$ cat config.mk
export PLATFORM = ihp-sg13g2
export DESIGN_NAME = aes_decrypt_core
export DESIGN_NICKNAME = d
export VERILOG_FILES = /design/src/rtl/aes_decrypt_core.sv
export SDC_FILE = /design/constraint.sdc
export NUM_CORES = 2
export LEC_CHECK = 0
export BUFFER_PORTS_ARGS = -buffer_cell sg13g2_buf_2
export CORE_AREA = 25 25 629 632
export DETAILED_ROUTE_END_ITERATION = 10
export DIE_AREA = 0 0 654 657
export SYNTH_ARGS = -nofsm -noshare
export SYNTH_HDL_FRONTEND = slang
export SYNTH_SLANG_ARGS = --single-unit
$ cat constraint.sdc
create_clock -name CLK -period 9.8 [get_ports CLK]
set_clock_uncertainty 0.2 [all_clocks]
set_input_delay 0.98 -clock CLK [delete_from_list [all_inputs] [get_ports CLK]]
set_output_delay 0.98 -clock CLK [all_outputs]
set_load 0.05 [all_outputs]
$ cat src/rtl/aes_decrypt_core.sv
// Iterative AES-128 inverse cipher: sequences the rounds and performs InvShiftRows,
// AddRoundKey and column-serial InvMixColumns; InvSubBytes is supplied externally.
module aes_decrypt_core (
   input  logic            CLK,
   input  logic            RESET,
   input  logic            AES_START,
   input  logic [127:0]    AES_MSG_ENC,
   input  logic [1407:0]   KEY_SCHEDULE,
   input  logic            KS_VALID,
   input  logic [127:0]    SUB_OUT,
   output logic [127:0]    SUB_IN,
   output logic [127:0]    AES_MSG_DEC,
   output logic            AES_DONE
);

   typedef enum logic [3:0] {
      S_WAIT     = 4'd0,
      S_KEY_WAIT = 4'd1,
      S_ADD_INIT = 4'd2,
      S_SHIFT    = 4'd3,
      S_SUB      = 4'd4,
      S_ADD      = 4'd5,
      S_MIX0     = 4'd6,
      S_MIX1     = 4'd7,
      S_MIX2     = 4'd8,
      S_MIX3     = 4'd9,
      S_DONE     = 4'd10
   } state_t;

   state_t         state_q, state_d;
   logic [127:0]   blk_q, blk_d;
   logic [127:0]   dec_q, dec_d;
   logic [3:0]     rnd_q, rnd_d;
   logic           done_q, done_d;
   logic [127:0]   rk_s [0:10];
   logic [127:0]   rk_cur_s;

   for (genvar r = 0; r < 11; r++) begin : g_rk
      assign rk_s[r] = KEY_SCHEDULE[1407-128*r -: 128];
   end

   // ADD uses round key 10-RND, so the final round (RND=10) lands on the cipher key
   assign rk_cur_s = rk_s[4'd10 - rnd_q];

   function automatic logic [7:0] xtime(input logic [7:0] a);
      return {a[6:0], 1'b0} ^ (a[7] ? 8'h1b : 8'h00);
   endfunction

   function automatic logic [7:0] gmul(input logic [7:0] a, input logic [3:0] b);
      logic [7:0] p;
      logic [7:0] x;
      p = 8'h00;
      x = a;
      for (int i = 0; i < 4; i++) begin
         p = p ^ (b[i] ? x : 8'h00);
         x = xtime(x);
      end
      return p;
   endfunction

   function automatic logic [31:0] inv_mix_col(input logic [31:0] c);
      logic [7:0] a0, a1, a2, a3;
      a0 = c[31:24];
      a1 = c[23:16];
      a2 = c[15:8];
      a3 = c[7:0];
      return {gmul(a0, 4'he) ^ gmul(a1, 4'hb) ^ gmul(a2, 4'hd) ^ gmul(a3, 4'h9),
              gmul(a0, 4'h9) ^ gmul(a1, 4'he) ^ gmul(a2, 4'hb) ^ gmul(a3, 4'hd),
              gmul(a0, 4'hd) ^ gmul(a1, 4'h9) ^ gmul(a2, 4'he) ^ gmul(a3, 4'hb),
              gmul(a0, 4'hb) ^ gmul(a1, 4'hd) ^ gmul(a2, 4'h9) ^ gmul(a3, 4'he)};
   endfunction

   // byte s(r,c) sits at bit 127-8*(4c+r); row r rotates right by r
   function automatic logic [127:0] inv_shift_rows(input logic [127:0] s);
      logic [127:0] o;
      o = 128'h0;
      for (int c = 0; c < 4; c++) begin
         for (int r = 0; r < 4; r++) begin
            o[127-8*(4*c+r) -: 8] = s[127-8*(4*((c-r+4)%4)+r) -: 8];
         end
      end
      return o;
   endfunction

   // state register
   always_ff @(posedge CLK or posedge RESET) begin
      if (RESET) begin
         state_q <= S_WAIT;
      end else begin
         state_q <= state_d;
      end
   end

   // next-state logic
   always_comb begin
      state_d = state_q;
      case (state_q)
         S_WAIT:     if (AES_START) state_d = S_KEY_WAIT; else state_d = S_WAIT;
         S_KEY_WAIT: if (KS_VALID)  state_d = S_ADD_INIT; else state_d = S_KEY_WAIT;
         S_ADD_INIT: state_d = S_SHIFT;
         S_SHIFT:    state_d = S_SUB;
         S_SUB:      state_d = S_ADD;
         S_ADD:      if (rnd_q == 4'd10) state_d = S_DONE; else state_d = S_MIX0;
         S_MIX0:     state_d = S_MIX1;
         S_MIX1:     state_d = S_MIX2;
         S_MIX2:     state_d = S_MIX3;
         S_MIX3:     state_d = S_SHIFT;
         S_DONE:     if (AES_START) state_d = S_DONE; else state_d = S_WAIT;
         default:    state_d = S_WAIT;
      endcase
   end

   // datapath and output next values
   always_comb begin
      blk_d = blk_q;
      rnd_d = rnd_q;
      dec_d = dec_q;
      case (state_q)
         S_ADD_INIT: begin
            blk_d = AES_MSG_ENC ^ rk_s[10];
            rnd_d = 4'd1;
         end
         S_SHIFT: blk_d = inv_shift_rows(blk_q);
         S_SUB:   blk_d = SUB_OUT;
         S_ADD: begin
            blk_d = blk_q ^ rk_cur_s;
            if (rnd_q == 4'd10) dec_d = blk_q ^ rk_cur_s;
            else                dec_d = dec_q;
         end
         S_MIX0: blk_d[127:96] = inv_mix_col(blk_q[127:96]);
         S_MIX1: blk_d[95:64]  = inv_mix_col(blk_q[95:64]);
         S_MIX2: blk_d[63:32]  = inv_mix_col(blk_q[63:32]);
         S_MIX3: begin
            blk_d[31:0] = inv_mix_col(blk_q[31:0]);
            rnd_d       = rnd_q + 4'd1;
         end
         default: begin
            blk_d = blk_q;
         end
      endcase
      done_d = (state_d == S_DONE);
   end

   // datapath registers
   always_ff @(posedge CLK or posedge RESET) begin
      if (RESET) begin
         blk_q  <= 128'h0;
         dec_q  <= 128'h0;
         rnd_q  <= 4'd0;
         done_q <= 1'b0;
      end else begin
         blk_q  <= blk_d;
         dec_q  <= dec_d;
         rnd_q  <= rnd_d;
         done_q <= done_d;
      end
   end

   assign SUB_IN      = blk_q;
   assign AES_MSG_DEC = dec_q;
   assign AES_DONE    = done_q;

endmodule

== Word-level counts from Yosys, hierarchy flattened ==
Cells that the tools add are included.

* Register bits: 265
* Bits of input ports: 1668
* Output and inout port bits: 257
* Word-level logic and storage cells: 316

* $add $sub $neg: 2
* Order comparisons: 1
* Equality and inequality tests: 12
* Muxes and demuxes: 61
* Bitwise operators: 212
* Reduce and logical (&&, ||, !) cells: 16

{| class="wikitable"
|+ Operators by type and width
! cell !! count
|-
| bitwise XOR 8 bit || 176
|-
| case mux 32 bit (5 select lines) || 4
|-
| binary-select mux 128 bit (select 4 bit) || 1
|-
| 2-to-1 mux 128 bit || 2
|-
| bitwise XOR 128 bit || 2
|-
| bitwise XOR 8 x 5 -> 8 bit || 32
|-
| 2-to-1 mux 5 bit || 48
|-
| case mux 4 bit (10 select lines) || 1
|-
| equality test 4 bit (second input constant) || 5
|-
| nonzero test 5 bit || 4
|-
| equality test 4 x 3 -> 1 bit (second input constant) || 4
|-
| nonzero test 4 bit || 4
|-
| AND reduction 2 bit || 5
|-
| equality test 4 x 2 -> 1 bit (second input constant) || 2
|-
| 2-to-1 mux 4 bit || 2
|-
| case mux 4 bit (2 select lines) || 1
|-
| greater-or-equal comparator 5 bit (second input constant) || 1
|-
| NOT 4 -> 5 bit || 1
|-
| adder 4 x 1 -> 4 bit (second input constant) || 1
|-
| equality test 4 x 1 -> 1 bit (second input constant) || 1
|-
| logical NOT 4 bit || 1
|-
| subtractor 4 bit (first input constant) || 1
|-
| 2-to-1 mux 2 bit || 1
|-
| nonzero test 2 bit || 1
|-
| 3 further kinds || 3
|}

== Logic depth before layout (Yosys ltp) ==
* Depth after elaboration: 11
* Depth in mapped cells: 13
* Mapped depth without buffers: 8

== Worst setup path after synthesis ==
Ideal clock, no wire load.

* Path kind: input to register
* Start: input port KEY_SCHEDULE[1126]
* End: register blk_q[102] (netlist: SUB_IN[102])
* Library setup time: 128 ps
* Arrival time: 1701 ps
* Setup slack: 7771 ps
* Stages: 8
* Path buffers: 0
* Cells stage by stage: mux2_1 mux2_1 a22oi_1 o21ai_1 xnor2_1 nor2_1 nor4_1 a22oi_1

* Longest elaborated chain between the ends: 5

{| class="wikitable"
|+ Ends and longest elaborated chain
! element !! line !! source
|-
| start: declaration || 8 || <nowiki>input logic [1407:0] KEY_SCHEDULE,</nowiki>
|-
| binary-select mux 128 bit (select 4 bit) || 43 || <nowiki>assign rk_cur_s = rk_s[4'd10 - rnd_q];</nowiki>
|-
| 2-to-1 mux 128 bit (implied by the code) (2 in a row) || 43 ||
|-
| bitwise XOR 128 bit || 126 || <nowiki>blk_d = blk_q ^ rk_cur_s;</nowiki>
|-
| case mux 32 bit (5 select lines) || 118 || <nowiki>case (state_q)</nowiki>
|-
| end signal: assignment || 152 || <nowiki>blk_q <= blk_d;</nowiki>
|-
| end: declaration || 31 || <nowiki>logic [127:0] blk_q, blk_d;</nowiki>
|}

Every way passes these cells. The select of a mux whose other input is x is not followed.
A chain may end at the register's enable or synchronous reset.

== Final worst setup path ==
* Start: register rnd_q[2]
* End: register blk_q[2] (netlist: SUB_IN[2])

* Longest elaborated chain between the ends: 7

{| class="wikitable"
|+ Ends and longest elaborated chain
! element !! line !! source
|-
| start: declaration || 33 || <nowiki>logic [3:0] rnd_q, rnd_d;</nowiki>
|-
| start signal: assignment || 154 || <nowiki>rnd_q <= rnd_d;</nowiki>
|-
| subtractor 4 bit || 43 ||
|-
| NOT 4 -> 5 bit (implied by the code) || 43 ||
|-
| binary-select mux 128 bit (select 4 bit) || 43 ||
|-
| 2-to-1 mux 128 bit (implied by the code) (2 in a row) || 43 ||
|-
| bitwise XOR 128 bit || 126 ||
|-
| case mux 32 bit (5 select lines) || 118 ||
|}

Every way passes these cells. The select of a mux whose other input is x is not followed.

==> run summary <==
The final period utilization came out at between 40% and 50%. The highest net fanout along the worst path came out at 8. In this design, the critical path's most frequently occurring cell is buf_1.

STA classifies the critical path startpoint as a flop. In the final layout, the multi-input gates occupy ~46,000 um2. The flow ran to the end, and the final reports show no timing, DRC or antenna violations. The number of buffers added by the clock tree synthesis step came out at 43.

The post-layout minimum cycle time came out at between 4 and 5 ns. TritonCTS built the clock tree. The setup slack of the worst register-to-register path came out at a little under 5 ns. For this block, the initial DRC count from the detailed router was a little over 8,000. The most critical setup path has its startpoint at rnd_q[2]$_DFFE_PP0P_. The sum of buffers and inverters on the critical path is 14. The pre-CTS worst setup slack came out at 5.21 ns. Headroom to the max-slew limit came out at ~69%. The later-pin clock latency in the skew report came out at 0.33 ns.

The number of hold-slack violations in the final timing report is 0. Counting the fill cells in the layout gives 26,349. For the worst flop-to-flop path, the logic depth is 20. The maximum number of pins on one net before global-route repair is 9. Derived from the worst setup path, the maximum achievable clock frequency is about 210 MHz. The number of antenna violations at the first check in global routing was 332.

The path type of the worst min-delay path is flop to flop. Metal2 is the most crowded layer. The number of distinct library cell variants in the gate-level netlist after synthesis came out at 31. The number of hold-repair buffers added at the cts stage is 0. The number of cells after detailed placement came out at approximately 6,600.

Setup repair after global routing left no endpoint under its margin. Clock tree synthesis selected as its root buffer the cell buf_16. Detailed routing inserted a total of 51,225 vias. Synthesis produced a netlist whose cell count is 4,602. Yosys attributes the largest share of cell area to xnor2_1, dfrbpq_1, mux4_1, o21ai_1, a22oi_1.

For this run, global-route usage on Metal2 was measured as approximately a third. The cell with the biggest individual delay on the critical path is buf_1. The count of cells along the worst hold path came out at 2. For hold timing, the worst endpoint is AES_MSG_DEC[35]$_DFFE_PP0P_. The placed wire-length estimate after detailed placement is 568,000 um. The die width is between 600 and 700 um. The placement row count is 160. The Metal4 capacity usage during global routing came out at 4.30%. Once the clock tree was built, the setup fixing pass inserted 0 buffers. The cell family contributing the most delay on the critical path is buffers and inverters. The count of buffers inserted at the top-level ports came out at between 1,500 and 2,000.

For this design the static power due to leakage is roughly 18,000 nW. The start-to-end type of the worst setup path is flop to flop. The area of the core is 365,000 um2. The power per cell area came out at roughly 120 nW/um2. Of the post-synthesis cell area, the dominant cell type holds ~21%. Walking the worst path, the cells encountered are buf_1 > buf_1 > buf_1 > buf_1 > buf_1 > buf_1 > buf_1 > buf_1 > buf_1 > buf_1 > buf_1 > buf_1 > buf_1 > buf_1 > mux4_1 > mux2_1 > a22oi_1 > xnor2_1 > a22oi_1 > a22oi_1. The number of clock sinks came out at 265.

The inserted tap cell count came out at 0. In this run the critical register-to-register path is captured at SUB_IN[2]$_DFFE_PP0P_. Max-cap violations in this run came to 0.

In this run, synthesis produced a sequential element count of around 270. The post-cts repair resize count came out at 0. The via count normalized by instance count is ~7.6.

The total standard cell area after synthesis came out at 65,000 um2. The final non-filler cell area is approximately 84,000 um2. The worst hold-check slack came out at 0.0835 ns. The clock transition time at the flip-flop clock pins of the worst setup and hold paths came out at 0.03 ns. The Metal3 layer usage reported by global route is 31.1%.

In this run the mean area of a mapped cell was ~14 um2. STA classifies the critical path endpoint as a flop. The final layout net count is 8,275.

The maximum number of buffers from clock root to sink came out at 3. For this run, the number of standard cells in the final layout without fillers is approximately 6,700. The proportion of synthesized chip area in sequential cells is about a fifth.

The max-slew violation count is 0. For this run, the total global-route usage over all layers was measured as roughly 18%. The post-place instance area came out at between 80,000 and 90,000 um2. The final antenna-violating net count is 0.

The synthesized netlist net count came out at roughly 6,300. The endpoint required time on the critical path is approximately 9.8 ns. The sum of routed wire length over all layers came out at roughly 600,000 um. The total overflow left after global routing is 0.

The area enclosed by the die boundary is 430,000 um2. The I/O pin count is between 1,500 and 2,000. The final total negative setup slack is 0 ns.

The number of warnings printed during yosys synthesis came out at 1. The post-route DRC violation count is 0. The worst register-to-register path begins at rnd_q[2]$_DFFE_PP0P_. The global-route wire length before repair is between 700,000 and 800,000 um. The final setup violation count came out at 0. STA puts the critical path data arrival time at 4.81 ns. The worst-margin pin slew came out at between 0.7 and 0.8 ns. The library cell used most frequently in the layout, excluding fill and tap cells, is buf_2. The number of max-fanout violations in the final report came out at 0.

For this run, the slowest stage of the critical path takes a little over 0.3 ns. Setup slack closes at approximately 4.9 ns. After detailed routing, the average wire length per cell comes to a little over 90 um. The number of H-tree levels came out at 3. The startpoint identified for the worst hold timing path is AES_MSG_DEC[35]$_DFFE_PP0P_.

In the layout the commonest cells are buf_2, xnor2_1, o21ai_1. The first TritonRoute pass finished after 5 iterations. The via count of the first global-routing pass is about 46,000. The sequential cells in the finished layout cover a total of between 10,000 and 15,000 um2. Of the cells placed in the final design, the portion with a size suffix greater than 1 is 29.9%. The worst ir drop on vdd came out at about 6.5 mV. Routability-driven placement finished with a final weighted congestion of around 0.77.

The effective utilization at floorplan is approximately 18%. The most area-hungry cell type in the Yosys netlist is xnor2_1. The die is between 600 and 700 um tall.

The area overhead of the layout relative to synthesis came out at 29.3%.
[synthesized netlist by cell type, drive strengths merged]
master and count:
nand2 297, a21oi 305, inv 149, nand2b 95, nand3b 2, and2 124
or2 58, o21ai 549, xor2 185, a22oi 363, xnor2 930, mux2 210
a221oi 119, or3 10, dfrbpq 265, mux4 135, and3 2, nand3 13
nor4 7, nor2b 51, buf 512, nor2 143, nand4 6, a21o 32
nor3 40
[worst max path at each step]
| stage | endpoint | depth (start not counted) | slack [ns] |
|---|---|---|---|
| floorplan | AES_DONE$_DFF_PP0_ | 1 | 3.94 |
| global placement | SUB_IN[21]$_DFFE_PP0P_ | 20 | 5.32 |
| detailed placement | SUB_IN[21]$_DFFE_PP0P_ | 20 | 5.21 |
| CTS | SUB_IN[2]$_DFFE_PP0P_ | 20 | 5.20 |
| global route | SUB_IN[2]$_DFFE_PP0P_ | 20 | 4.77 |
| finish | SUB_IN[2]$_DFFE_PP0P_ | 20 | 4.95 |
[metal layers]
layer	wire [um]	share of wire [%]
Metal4	63600	10
Metal5	12600	2.1
Metal2	239000	39
Metal3	297000	48
[tightest hold or removal path, cell delays in order (launching register included)]
cell,delay (ns)
dfrbpq_1,0.17
nand2_1,0.04
o21ai_1,0.04
[state kept, by name (all words and copies together), names as in the netlist]
register / count
state_q: 4
SUB_IN: 128
rnd_q: 4
AES_DONE: 1
AES_MSG_DEC: 128
[kinds of logic after synthesis]
group                  synth area share, %
AO/OA/AOI/OAI                         21.3
XOR/XNOR                              24.9
AND/OR/NAND/NOR                       10.7
buffers and inverters                 9.25
multiplexers                          13.8
flip-flops                            20.0
[report_power, final]
part	total (mW)	switching (mW)	internal [mW]
Combinational	6.57	3.85	2.72
Clock	1.18	0.416	0.742
Sequential	2.08	0.411	1.67
Total	9.83	4.67	5.14
[layout make-up]
cell class / instances / share of cell area [%]
multi-input cells: 3676 / 54.7
repair buffers: 2472 / 25.5
flip-flops and latches: 265 / 15.5
clock buffers: 50 / 2.70
inverters: 149 / 0.966
diodes: 96 / 0.622
clock inverters: 1 / 0.00864
[metrics by stage]
step | total power, mW | util, %
2_1_floorplan | 6.44 | -
3_3_place_gp | 8.32 | 22.2
3_5_place_dp | 8.34 | 22.2
4_1_cts | 9.50 | 22.9
5_1_grt | 10.0 | 23.0
6_report | 9.83 | 23.0
(Power assumes the default switching activity.)
